**config.mk**
```make
export PLATFORM = asap7
export DESIGN_NAME = rc4_decrypt_fsm
export DESIGN_NICKNAME = d
export VERILOG_FILES = /design/src/rtl/rc4_decrypt_fsm.sv
export SDC_FILE = /design/constraint.sdc
export NUM_CORES = 1
export LEC_CHECK = 0
export BUFFER_PORTS_ARGS = -buffer_cell BUFx2_ASAP7_75t_R
export CORE_UTILIZATION = 59
export CORNER = TC
export DETAILED_ROUTE_END_ITERATION = 10
export PLACE_DENSITY = 0.84
export SKIP_CTS_REPAIR_TIMING = 1
export SYNTH_ARGS = -nofsm -noshare
export SYNTH_HDL_FRONTEND = slang
export SYNTH_SLANG_ARGS = --single-unit
```
**constraint.sdc**
```tcl
# times in ps, capacitances in fF
create_clock -name clk -period 420 [get_ports clk]
set_input_delay 21 -clock clk [delete_from_list [all_inputs] [get_ports clk]]
set_output_delay 21 -clock clk [all_outputs]
set_load 1 [all_outputs]
```
**src/rtl/rc4_decrypt_fsm.sv**
```systemverilog
// rc4_decrypt_fsm: RC4 keystream generator (PRGA) and message decryptor.
// Reads S-RAM and the encrypted ROM, swaps S entries, XORs keystream into the decrypted RAM.
// Ports: clk, reset (async, active-low), start/fin handshake,
//        s_addr/s_wdata/s_wren/s_rdata (S-RAM), enc_addr/enc_rdata (ROM),
//        dec_addr/dec_wdata/dec_wren (decrypted RAM).
module rc4_decrypt_fsm #(
  parameter int MSG_LEN = 32,
  parameter int MSG_AW  = 5
) (
  input  logic              clk,
  input  logic              reset,
  input  logic              start,
  output logic              fin,
  output logic [7:0]        s_addr,
  output logic [7:0]        s_wdata,
  output logic              s_wren,
  input  logic [7:0]        s_rdata,
  output logic [MSG_AW-1:0] enc_addr,
  input  logic [7:0]        enc_rdata,
  output logic [MSG_AW-1:0] dec_addr,
  output logic [7:0]        dec_wdata,
  output logic              dec_wren
);

  typedef enum logic [3:0] {
    IDLE,
    RD_SI,
    CAP_SI,
    RD_SJ,
    CAP_SJ,
    WR_I,
    WR_J,
    RD_F,
    CAP_F,
    WR_D,
    DONE
  } state_t;

  localparam logic [MSG_AW-1:0] K_LAST = MSG_AW'(MSG_LEN - 1);

  state_t state, state_nx;

  logic [7:0] i, i_nx;
  logic [7:0] j, j_nx;
  logic [7:0] si, si_nx;
  logic [7:0] sj, sj_nx;
  logic [7:0] f, f_nx;
  logic [7:0] e, e_nx;
  logic [MSG_AW-1:0] k, k_nx;

  always_ff @(posedge clk or negedge reset) begin
    if (!reset) begin
      state <= IDLE;
      i     <= '0;
      j     <= '0;
      k     <= '0;
      si    <= '0;
      sj    <= '0;
      f     <= '0;
      e     <= '0;
    end else begin
      state <= state_nx;
      i     <= i_nx;
      j     <= j_nx;
      k     <= k_nx;
      si    <= si_nx;
      sj    <= sj_nx;
      f     <= f_nx;
      e     <= e_nx;
    end
  end

  always_comb begin
    state_nx  = state;
    i_nx      = i;
    j_nx      = j;
    k_nx      = k;
    si_nx     = si;
    sj_nx     = sj;
    f_nx      = f;
    e_nx      = e;
    fin       = 1'b0;
    s_addr    = '0;
    s_wdata   = '0;
    s_wren    = 1'b0;
    enc_addr  = '0;
    dec_addr  = '0;
    dec_wdata = '0;
    dec_wren  = 1'b0;

    unique case (state)
      IDLE: begin
        if (start) begin
          i_nx     = i + 8'd1;
          state_nx = RD_SI;
        end
      end
      RD_SI: begin
        s_addr   = i;
        state_nx = CAP_SI;
      end
      CAP_SI: begin
        si_nx    = s_rdata;
        j_nx     = j + s_rdata;
        state_nx = RD_SJ;
      end
      RD_SJ: begin
        s_addr   = j;
        state_nx = CAP_SJ;
      end
      CAP_SJ: begin
        sj_nx    = s_rdata;
        state_nx = WR_I;
      end
      WR_I: begin
        s_addr   = i;
        s_wdata  = sj;
        s_wren   = 1'b1;
        state_nx = WR_J;
      end
      // Swap completes here, so the RD_F read sees the new contents.
      WR_J: begin
        s_addr   = j;
        s_wdata  = si;
        s_wren   = 1'b1;
        state_nx = RD_F;
      end
      RD_F: begin
        s_addr   = si + sj;
        enc_addr = k;
        state_nx = CAP_F;
      end
      CAP_F: begin
        f_nx     = s_rdata;
        e_nx     = enc_rdata;
        state_nx = WR_D;
      end
      WR_D: begin
        dec_addr  = k;
        dec_wdata = f ^ e;
        dec_wren  = 1'b1;
        if (k == K_LAST) begin
          state_nx = DONE;
        end else begin
          k_nx     = k + 1'b1;
          i_nx     = i + 8'd1;
          state_nx = RD_SI;
        end
      end
      DONE: begin
        fin = 1'b1;
        if (!start) begin
          i_nx     = '0;
          j_nx     = '0;
          k_nx     = '0;
          state_nx = IDLE;
        end
      end
      default: state_nx = IDLE;
    endcase
  end

endmodule
```
After elaboration in Yosys (flattened, before gate mapping)
Cells that the tools add are included.
Cells by class
  reduce and logical (&&, ||, !) cells: 11
  add/sub/neg operators: 4
  bitwise logic cells: 1
  equal/unequal tests: 14
  multiplexer cells: 20
Operator list (count)
  one-hot mux 8 bit (3 select lines): 2
  one-hot mux 4 bit (11 select lines): 1
  2-to-1 mux 8 bit: 4
  one-hot mux 8 bit (2 select lines): 2
  2-to-1 mux 5 bit: 4
  adder 8 bit: 2
  equality test 4 x 3 -> 1 bit (second input constant): 4
  equality test 4 bit (second input constant): 3
  2-to-1 mux 4 bit: 3
  one-hot mux 5 bit (2 select lines): 1
  adder 8 x 1 -> 8 bit (second input constant): 1
  equality test 4 x 2 -> 1 bit (second input constant): 2
  bitwise XOR 8 bit: 1
  inequality test 2 bit (second input constant): 3
  OR reduction 2 bit: 3
  adder 5 x 1 -> 5 bit (second input constant): 1
  equality test 5 bit (second input constant): 1
  equality test 4 x 1 -> 1 bit (second input constant): 1
  logical NOT 4 bit: 1
  AND reduction 2 bit: 2
  AND reduction 4 bit: 1
  nonzero test 2 bit: 2
  2-to-1 mux 1 bit: 3
  AND reduction 3 bit: 1
  nonzero test 3 bit: 1
Word-level totals
  input bits: 19
  output and inout bits: 37
  logic and storage cells: 58
  flip-flop bits (word level): 57

Depth between registers and ports, before layout
Gate-level depths: netlist (run 1).
  depth in word-level cells: 3
  mapped depth: 10

Worst setup path after synthesis (run 1)
No wires, ideal clock.
  path type: flip-flop to output port
  start: register si[0]
  end: output port s_addr[6]
  path buffers: 0
  stages on the path, launching flop included: 11
  data required time: 399.0 ps
  slack: 78.7 ps
  arrival: 320.3 ps
  cell sequence: DFFASRHQNx1 -> OR2x2 -> INVx1 -> FAx1 -> MAJx2 -> MAJx2 -> MAJx2 -> OAI21x1 -> XNOR2x2 -> OA222x2 -> INVx1
On the way
  cells in the longest elaborated chain, start to end: 2
RTL lines
  start: declaration: RTL line 45  | logic [7:0] si, si_nx;
  start signal: assignment: RTL line 66  | si <= si_nx;
  adder 8 bit: RTL line 129  | s_addr = si + sj;
  one-hot mux 8 bit (3 select lines): RTL line 91  | unique case (state)
  end: declaration: RTL line 14  | output logic [7:0] s_addr,
No other way between the ends.

Final worst setup path (run 1)
  start: register sj[0]
  end: output port s_addr[6]
On the way
  cells in the longest elaborated chain, start to end: 2
RTL lines
  start: declaration: RTL line 46  | logic [7:0] sj, sj_nx;
  start signal: assignment: RTL line 67  | sj <= sj_nx;
  adder 8 bit: RTL line 129
  one-hot mux 8 bit (3 select lines): RTL line 91
No other way between the ends.

==> results of run 1 <==
==> per-layer routing <==
layer	GRT usage [%]	wire length, um	up-vias
M1	-	-	1552
M2	21.8	383	2208
M3	19.2	538	277
M4	3.03	132	39
M5	3.13	29	0
M6	0	0	0
M7	0	0	-
==> cell type report <==
type	count	area, sq um	area share (%)
sequential	57	21.6	32.3
inverter	38	1.72	2.57
timing repair buffer	101	7.55	11.3
clock inverter	6	0.496	0.740
tap	70	2.04	3.05
clock buffer	10	0.860	1.28
multi-input combinational	275	30.2	45.1
tie	57	2.49	3.72
==> kinds of logic (layout without fill, tap and decap cells) <==
| kind of cell | Yosys count | count (layout) | synth area share [%] |
|---|---|---|---|
| compound gates | 100 | 100 | 19.9 |
| fa+ha+maj | 15 | 15 | 3.81 |
| buf+inv | 62 | 155 | 6.59 |
| xor+xnor | 36 | 36 | 10.5 |
| simple gates | 124 | 124 | 20.3 |
| other cells | 1 | 57 | 0.0788 |
| flops | 57 | 57 | 38.9 |
==> worst register-to-register path, stage delays in order (launching register included) <==
cell	delay (ps)
DFFASRHQNx1	104
INVx1	39
AND3x1	31
OA21x2	25
AND4x2	51
AND3x1	38
XNOR2x1	26
AND2x4	22
==> metrics by stage <==
step / cells / area (sq um) / util [%] / power, mW / hold slack, ps
global placement: 557 / 62.5 / 68.4 / 0.906 / 45.7
global route: 614 / 67.0 / 73.3 / 1.07 / -0.944
floorplan: 451 / 58.0 / - / 0.849 / -0.163
detailed placement: 557 / 62.5 / 68.4 / 0.916 / 45.8
finish: 614 / 67.0 / 73.3 / 1.04 / -4.69
CTS: 573 / 63.9 / 69.9 / 1.02 / -28.7
==> power groups by stage <==
stage | combinational (mW) | sequential (mW) | clock [mW]
5_1_grt | 0.607 | 0.358 | 0.109
3_5_place_dp | 0.556 | 0.361 | 0
2_1_floorplan | 0.521 | 0.328 | 0
4_1_cts | 0.557 | 0.356 | 0.104
3_3_place_gp | 0.548 | 0.358 | 0
6_report | 0.582 | 0.352 | 0.104
==> flip-flops by register name (all words and copies together) (netlist names) <==
| signal | count |
|---|---|
| j | 8 |
| si | 8 |
| f | 8 |
| e | 8 |
| k | 5 |
| state | 4 |
| sj | 8 |
| i | 8 |
==> synthesized netlist by cell type (2+ instances only) <==
cell type	n	area, sq um
DFFASRHQNx1	57	21.6
NOR2x1	51	4.46
AO21x1	50	4.37
INVx1	36	1.57
XNOR2x2	27	4.33
BUFx2	20	1.46
AND3x1	16	1.40
NAND2x1	16	1.40
AND2x2	15	1.31
MAJx2	13	1.71
OAI21x1	11	1.28
OAI22x1	10	1.46
OA21x2	8	0.816
OR3x1	7	0.612
OA222x2	6	1.05
XOR2x2	6	0.962
OR2x2	5	0.437
OR4x1	5	0.510
AOI21x1	3	0.350
OA211x2	3	0.350
OA22x2	3	0.437
XNOR2x1	3	0.525
AND5x1	2	0.233
AO221x1	2	0.292
BUFx6f	2	0.292
FAx1	2	0.408
NAND3x1	2	0.321
==> placed cells by master (no fill, tap or decap), drive strengths merged, types with 8 or more instances in the layout <==
| master | netlist | layout |
|---|---|---|
| MAJ | 13 | 13 |
| AND3 | 17 | 17 |
| OA21 | 8 | 8 |
| OAI22 | 10 | 10 |
| OAI21 | 11 | 11 |
| OR3 | 8 | 8 |
| BUF | 24 | 111 |
| XNOR2 | 30 | 30 |
| NAND2 | 16 | 16 |
| NOR2 | 51 | 51 |
| INV | 38 | 44 |
| DFFASRHQN | 57 | 57 |
| AND2 | 16 | 16 |
| TIEHI | 1 | 57 |
| AO21 | 50 | 50 |
==> worst paths after layout <==
check | slack (ps) | depth (start not counted) | end | startpoint
worst max-delay path | 2 | 11 | s_addr[6] | sj[0]
worst min-delay path | -5 | 2 | k[1] | reset
worst max register to register | 67 | 7 | i[3] | state[0]
worst min register to register | 62 | 1 | i[6] | i[6]
max in group asynchronous | 307 | 3 | si[1] | reset
min in group clk | 4 | 4 | j[0] | s_rdata[0]
==> reports/metrics.cfg, run 1 <==
[yosys]
synth.avg_cell_area_sq_um = 0.141
synth_seq_cells = 57
synth_area_sq_um = 55.5
synthArstFlopShare_pct = 100
ys.flop_type = DFFASRHQNx1
ys.warnings.count = 1
yosysSeqAreaShare_pct = 38.9
synthesis.instances = 395
ys_types = 41

[placement]
routabilityCongestion = 0.555
port_buffers = 55
dp_slack_ps = 53.0
dp_hpwl_um = 799

[floorplanning]
die_area_sq_um = 137
die_y_um = 11.7
fp.dieW_um = 11.7
fp-row-count = 35
start_util_pct = 60.8
ios = 56
core_sq_um = 91.3

[pwr]
internal-power_uw = 613
p_comb_share_pct = 56.1
powerDensity_nw_per_um2 = 15500
switching_share_pct = 40.9
ir_drop_mv = 5.62
p_clk_share_pct = 10.0
p_sw_uw = 424
p_seq_share_pct = 33.9
leakagePower_nw = 46.7

[clock_tree]
clock_latency_ps = 62
cts_sinks = 57
htreeDepth = 3
numCtsBuffers = 9
clockBufferDepth = 2
cts_tree = built
cts_root_buffer = BUFx2
clkTransAtPathRegs_ps = 33

[worst_setup_path]
path_common_cell = MAJx2
worst_ep_arrival_time_ps = 397
critPathCaptureType = output pin
setup.worst_path.start_class = register
critPathTopFamily = adder cells
cp_slowest_cell = DFFASRHQNx1
critPathKind = reg2out
crit_chain = OR2x2, INVx2, FAx1, MAJx2, MAJx2, MAJx2, OAI21x1, XNOR2x2, OA222x2, INVx1, BUFx3
path_max_fanout = 2
required_ps = 399
cpPeakStageDelay_ps = 66
cp_num_buf_inv = 3

[global_route]
grtUsageTotal_pct = 9.60
grt_pass1_vias = 3654
grt_start_max_net_pins = 39
grt-ovfl-total = 0
grt_pass1_wl_um = 1710

[flow_run]
cap_violations = 0

[detailed_routing]
drc = 0
first_iter_violations = 144
final_antenna_net_count = 0
wl_um = 1080
firstDrtPassIters = 4
post_drt_wl_per_cell_um = 1.77
num_vias = 4076
avgViaCountPerCell = 6.64

[timing]
relSlewSlack_pct = 44.4
finalMaxSlewViolations = 0
timing.hold.ws_ps = -4.69
hold_viol = 4
setup_tns_ps = 0
worst_slack_ps = 1.96
rsz0062_at_grt = yes
setup_viol = 0
period_share_pct = 99.5
clock_skew_ps = 5.07
fin_crit_ps = 418
max_freq_mhz = 2390
worst_pin_slew_ps = 178

[final_layout]
n_fill_cell = 466
nets = 560
area_growth_pct = 20.6
antenna_cells = 0
drive_gt1_share_pct = 38.6

[worst_hold_path]
holdCritPathClass = in2async

[status]
violations = negative hold slack
status = complete, but fails checks

Note: power is estimated with default switching activity, not from simulation.
==> run 2: changes to the inputs <==
CORE_UTILIZATION = 40   (was 59)
PLACE_DENSITY = 0.61   (was 0.84)
clock period = 470 ps   (was 420 ps; I/O delays follow)
==> run 2 against run 1 <==
Effect of this change: the run now ends clean; via count fell by 2.3%; cell count did not move; critical endpoint unchanged; worst setup slack improved by 31 ps; sequential power fell by 8.2%; routed wire length rose by 4.0%; total power fell by 11%; sequential share of layout area rose by 0.25 points.
==> reports/metrics.cfg, run 2 (same netlist as run 1, synthesis figures left out) <==
[status]
status = finished clean  ; was complete, but fails checks

[timing]
hold_viol = 0  ; was 4
clock_skew_ps = 3.62  ; was 5.07 ps
max_freq_mhz = 2290
timing.hold.ws_ps = 7.29  ; was -4.69 ps
relSlewSlack_pct = 53.1  ; was 44.4%
setup_viol = 0  ; unchanged
fin_crit_ps = 437
rsz0062_at_grt = no  ; was yes
finalMaxSlewViolations = 0  ; unchanged
period_share_pct = 93.0
worst_pin_slew_ps = 150  ; was 178 ps
setup_tns_ps = 0  ; unchanged

[worst_setup_path]
worst_ep_arrival_time_ps = 414  ; was 397 ps
r2r_cells = 7  ; unchanged
reg2reg_from = state[1]  ; was state[0]
cpPeakStageDelay_ps = 76  ; was 66 ps
required_ps = 447  ; was 399 ps
crit_path_end = s_addr[6]  ; unchanged
cp_slowest_cell = DFFASRHQNx1  ; unchanged
worstSetupStartpoint = si[0]  ; was sj[0]
r2r_end = i[3]  ; unchanged
critPathKind = reg2out  ; unchanged
critPathCaptureType = output pin  ; unchanged
crit_chain = OR2x2, INVx1, FAx1, MAJx2, MAJx2, MAJx2, OAI21x1, XNOR2x2, OA222x2, INVx1, BUFx2  ; was OR2x2, INVx2, FAx1, MAJx2, MAJx2, MAJx2, OAI21x1, XNOR2x2, OA222x2, INVx1, BUFx3
r2r_setup_slack_ps = 110  ; was 67 ps
path_max_fanout = 4  ; was 2
setup.worst_path.start_class = register  ; unchanged
path_common_cell = MAJx2  ; unchanged

[clock_tree]
numCtsBuffers = 9  ; unchanged
clockBufferDepth = 2  ; unchanged
htreeDepth = 3  ; unchanged
clkTransAtPathRegs_ps = 20  ; was 33 ps
cts_tree = built  ; unchanged
cts_root_buffer = BUFx4  ; was BUFx2
cts_sinks = 57  ; unchanged
clock_latency_ps = 62  ; about the same

[worst_hold_path]
hold_path_depth = 3
holdCritPathClass = in2reg  ; was in2async
min_from = s_rdata[7]

[global_route]
grt_pass1_vias = 3676  ; was 3,654
grt_pass1_wl_um = 1840  ; was 1710 um
grt-ovfl-total = 0  ; unchanged
grtUsageTotal_pct = 7.54  ; was 9.60%
grt_start_max_net_pins = 35  ; was 39

[final_layout]
n_fill_cell = 738  ; was 466
antenna_cells = 0  ; unchanged
mostFrequentLayoutCells = 82 x BUFx2, 57 x DFFASRHQNx1, 57 x TIEHIx1  ; was 97 x BUFx2, 57 x DFFASRHQNx1, 57 x TIEHIx1
nets = 545  ; was 560
area_growth_pct = 19.7  ; was 20.6%
multi_input_area_sq_um = 30.2  ; unchanged
mostFrequentLayoutCell = BUFx2  ; unchanged
regArea_sq_um = 21.6  ; unchanged
drive_gt1_share_pct = 36.6  ; was 38.6%
fin_util_pct = 48.9  ; was 73.3%

[detailed_routing]
final_antenna_net_count = 0  ; unchanged
first_iter_violations = 107  ; was 144
firstDrtPassIters = 4  ; unchanged
wl_um = 1130  ; was 1080 um
drc = 0  ; unchanged
post_drt_wl_per_cell_um = 1.84  ; was 1.77 um
num_vias = 3982  ; was 4,076
avgViaCountPerCell = 6.49  ; was 6.64

[floorplanning]
core_sq_um = 136  ; was 91.3 sq um
die_area_sq_um = 190  ; was 137 sq um
start_util_pct = 40.8  ; was 60.8%
die_y_um = 13.8  ; was 11.7 um
ios = 56  ; unchanged
fp-row-count = 43  ; was 35
fp.dieW_um = 13.8  ; was 11.7 um

[pwr]
total_power_uw = 926  ; was 1.04 mW
powerDensity_nw_per_um2 = 13900  ; was 15,500 nW/um^2
ir_drop_mv = 3.33  ; was 5.62 mV
leakagePower_nw = 45.6  ; was 46.7 nW

[placement]
routabilityCongestion = 0.537  ; was 0.555
port_buffers = 55  ; unchanged
dp_hpwl_um = 850  ; was 799 um

[flow_run]
cap_violations = 0  ; unchanged

run 2: worst min-delay path by stage:
stage                     endpoint  slack (ps)
final                         f[7]           7
after global routing          f[7]           3
after detailed placement      k[0]          49
after CTS                     e[5]         -23
after floorplan               e[0]           2
after global placement        e[5]          48
run 2: critical path, delay by kind of cell, from the launching register on:
| family | cells | cell delay (ps) |
|---|---|---|
| adder cells (fa/ha/maj) | 4 | 122 |
| flip-flops | 1 | 76 |
| AO/OA/AOI/OAI | 2 | 43 |
| buffers and inverters | 3 | 40 |
| XOR/XNOR | 1 | 36 |
| AND/OR/NAND/NOR | 1 | 35 |
run 2: area by class of cell:
cell class | count | area share, %
clock buffers | 11 | 1.95
clock inverters | 4 | 0.482
inverters | 38 | 2.57
multi-input cells | 275 | 45.5
flip-flops and latches | 57 | 32.5
well taps | 86 | 3.77
tie cells | 57 | 3.75
repair buffers | 86 | 9.52
run 2: power by group:
group          internal, mW  switching [mW]
combinational         0.277           0.217
clock                0.0540          0.0549
sequential            0.226          0.0971
run 2: metrics by stage:
step,cell area (sq um),std cells,setup slack [ps]
after floorplan,58.0,451,126
after global placement,62.9,572,105
after detailed placement,62.9,572,101
after CTS,64.5,587,30.8
after global routing,66.5,614,16.3
final,66.5,614,32.8
run 2: metal layers:
layer	vias to the layer above	track usage, %	routed length, um
M6	0	0	0
M2	2246	17.6	458
M1	1521	-	-
M5	0	3.11	38
M7	-	0	0
M3	176	13.9	541
M4	39	2.57	89
==> run 3: changes to the inputs <==
ABC_AREA = 1   (was default)
==> run 3 against run 2 <==
Effect of this change: maximum frequency increased by 13%; clock-buffer cell count grew 3; cell count rose by 11%; sequential share of layout area is 1.6 points lower; largest cell class unchanged.
==> reports/metrics.cfg, run 3 <==
[status]
status = finished clean  ; unchanged

[yosys]
post-synth-top-count-cell = INVx1  ; was DFFASRHQNx1
ys_types = 31  ; was 41
synth_top_area_share_pct = 37.0  ; was 38.9%
synth_top_area_cell = DFFASRHQNx1  ; unchanged
synthArstFlopShare_pct = 100  ; unchanged
ys.warnings.count = 1  ; unchanged
synthTopCellsByArea = DFFASRHQNx1 37%, NOR2x1 7.8%, OAI21x1 7.0%  ; was DFFASRHQNx1 39%, NOR2x1 8.0%, AO21x1 7.9%
yosysSeqAreaShare_pct = 37.0  ; was 38.9%
synthesis.instances = 452  ; was 395
synth.avg_cell_area_sq_um = 0.129  ; was 0.141 sq um
synth_commonest_cells = 67 x INVx1, 57 x DFFASRHQNx1, 52 x NOR2x1, 45 x AO21x1, 38 x AND2x2  ; was 57 x DFFASRHQNx1, 51 x NOR2x1, 50 x AO21x1, 36 x INVx1, 27 x XNOR2x2
synth_area_sq_um = 58.5  ; was 55.5 sq um
ys.flop_type = DFFASRHQNx1  ; unchanged
synth_seq_cells = 57  ; unchanged

[final_layout]
regArea_sq_um = 21.6  ; unchanged
drive_gt1_share_pct = 29.6  ; was 36.6%
nets = 611  ; was 545
mostFrequentLayoutCell = BUFx2  ; unchanged
n_fill_cell = 755  ; was 738
area_growth_pct = 19.7  ; about the same
mostFrequentLayoutCells = 85 x BUFx2, 67 x INVx1, 57 x DFFASRHQNx1, 57 x TIEHIx1, 52 x NOR2x1  ; was 82 x BUFx2, 57 x DFFASRHQNx1, 57 x TIEHIx1
multi_input_area_sq_um = 32.2  ; was 30.2 sq um
stdcell_area_sq_um = 70.0  ; was 66.5 sq um
antenna_cells = 0  ; unchanged

[timing]
rsz0062_at_grt = no  ; unchanged
period_share_pct = 82.6  ; was 93.0%
clock_skew_ps = 3.52  ; was 3.62 ps
worst_pin_slew_ps = 138  ; was 150 ps
worst_slack_ps = 81.9  ; was 32.8 ps
setup_tns_ps = 0  ; unchanged
max_freq_mhz = 2580  ; was 2290 MHz
finalMaxSlewViolations = 0  ; unchanged
hold_viol = 0  ; unchanged
timing.hold.ws_ps = 5.57  ; was 7.29 ps
relSlewSlack_pct = 56.8  ; was 53.1%
setup_viol = 0  ; unchanged
fin_crit_ps = 388  ; was 437 ps

[worst_setup_path]
cpPeakStageDelay_ps = 86  ; was 76 ps
cp_slowest_cell = DFFASRHQNx1  ; unchanged
path_common_cell = NOR2x1  ; was MAJx2
critPathCaptureType = output pin  ; unchanged
worst_ep_arrival_time_ps = 365  ; was 414 ps
crit_chain = NOR2x1, AND2x2, INVx1, NOR2x1, AO221x1, BUFx2  ; was OR2x2, INVx1, FAx1, MAJx2, MAJx2, MAJx2, OAI21x1, XNOR2x2, OA222x2, INVx1, BUFx2
critPathTopFamily = simple AND/OR/NAND/NOR gates  ; was adder cells
critPathKind = reg2out  ; unchanged
setup.worst_path.start_class = register  ; unchanged
cp_num_buf_inv = 2  ; was 3
required_ps = 447  ; about the same
path_max_fanout = 15  ; was 4

[clock_tree]
cts_root_buffer = BUFx4  ; unchanged
numCtsBuffers = 9  ; unchanged
cts_sinks = 57  ; unchanged
cts_tree = built  ; unchanged
clockBufferDepth = 2  ; unchanged
clkTransAtPathRegs_ps = 20  ; about the same
clock_latency_ps = 62  ; about the same
htreeDepth = 3  ; unchanged

[detailed_routing]
num_vias = 4398  ; was 3,982
dr.max_layer_used = M5  ; unchanged
m3_length_um = 581  ; was 541 um
avgViaCountPerCell = 6.44  ; was 6.49
post_drt_wl_per_cell_um = 1.76  ; was 1.84 um
first_iter_violations = 99  ; was 107
wl_m4_um = 93  ; was 89 um
drc = 0  ; unchanged
wl_m2_um = 481  ; was 458 um
firstDrtPassIters = 3  ; was 4
wl_um = 1200  ; was 1130 um
final_antenna_net_count = 0  ; unchanged

[floorplanning]
ios = 56  ; unchanged
start_util_pct = 40.9  ; was 40.8%
die_y_um = 14.1  ; was 13.8 um
fp.dieW_um = 14.1  ; was 13.8 um
die_area_sq_um = 198  ; was 190 sq um
fp-row-count = 44  ; was 43
core_sq_um = 143  ; was 136 sq um

[placement]
dp_hpwl_um = 933  ; was 850 um
dp_slack_ps = 150  ; was 101 ps
routabilityCongestion = 0.556  ; was 0.537
placed_area_sq_um = 66.4  ; was 62.9 sq um
port_buffers = 55  ; unchanged

[global_route]
grt_start_max_net_pins = 44  ; was 35
grt-ovfl-total = 0  ; unchanged
grt_pass1_wl_um = 1880  ; was 1840 um
grtUsageTotal_pct = 7.58  ; was 7.54%
grt_pass1_vias = 3894  ; was 3,676

[pwr]
leakagePower_nw = 49.8  ; was 45.6 nW
ir_drop_mv = 2.84  ; was 3.33 mV
powerDensity_nw_per_um2 = 13700  ; was 13,900 nW/um^2

[worst_hold_path]
holdCritPathClass = in2reg  ; unchanged

[flow_run]
cap_violations = 0  ; unchanged

==> run 3: worst paths after layout <==
kind | from | end | slack, ps | cells past startpoint
worst max register to register | state[1] | j[3] | 151 | 7
worst min-delay path | s_rdata[6] | f[6] | 6 | 3
worst max-delay path | state[2] | s_addr[1] | 82 | 6
worst min register to register | j[1] | j[1] | 57 | 1
min in group asynchronous | reset | f[6] | 12 | 4
max in group asynchronous | reset | k[3] | 403 | 4
==> run 3: power breakdown <==
part	switching [mW]	leakage, nW	internal [mW]
sequential	0.0615	9.33	0.215
combinational	0.326	38.6	0.247
clock	0.0527	1.91	0.0562
total	0.440	49.8	0.518
==> run 3: worst reg2reg max path: stages, from the launching register on <==
cell and delay (ps):
DFFASRHQNx1 76, INVx1 26, NAND2x2 15, INVx1 46
AND2x2 48, INVx1 41, AO21x1 36, OAI22x1 13
==> run 3: logic make-up (layout without fill, tap and decap cells) <==
group | count (synthesis) | count (layout) | share of synthesized area [%]
XOR/XNOR | 23 | 23 | 6.31
flip-flops | 57 | 57 | 37.0
adder cells (fa/ha/maj) | 2 | 2 | 0.698
AND/OR/NAND/NOR | 165 | 165 | 26.0
other | 1 | 57 | 0.0748
AO/OA/AOI/OAI | 119 | 119 | 22.1
buffers and inverters | 85 | 172 | 7.81
==> run 3: routing by layer <==
metal,GRT usage [%],vias up
M3,15.0,226
M6,0,0
M2,17.4,2452
M7,0,-
M4,1.74,45
M5,2.89,0
M1,-,1675
==> run 3: area by class of cell <==
| cell class | count | area share [%] |
|---|---|---|
| sequential | 57 | 30.9 |
| multi-input combinational | 309 | 46.1 |
| clock inverter | 2 | 0.208 |
| clock buffer | 14 | 2.13 |
| tap | 88 | 3.67 |
| tie | 57 | 3.56 |
| inverter | 71 | 4.54 |
| timing repair buffer | 85 | 8.92 |
==> run 3: through the flow <==
step,instances,total power [mW],utilization [%]
floorplan,508,0.781,-
global placement,640,0.845,46.4
detailed placement,640,0.849,46.4
CTS,656,0.959,47.5
global route,683,0.999,48.9
finish,683,0.958,48.9
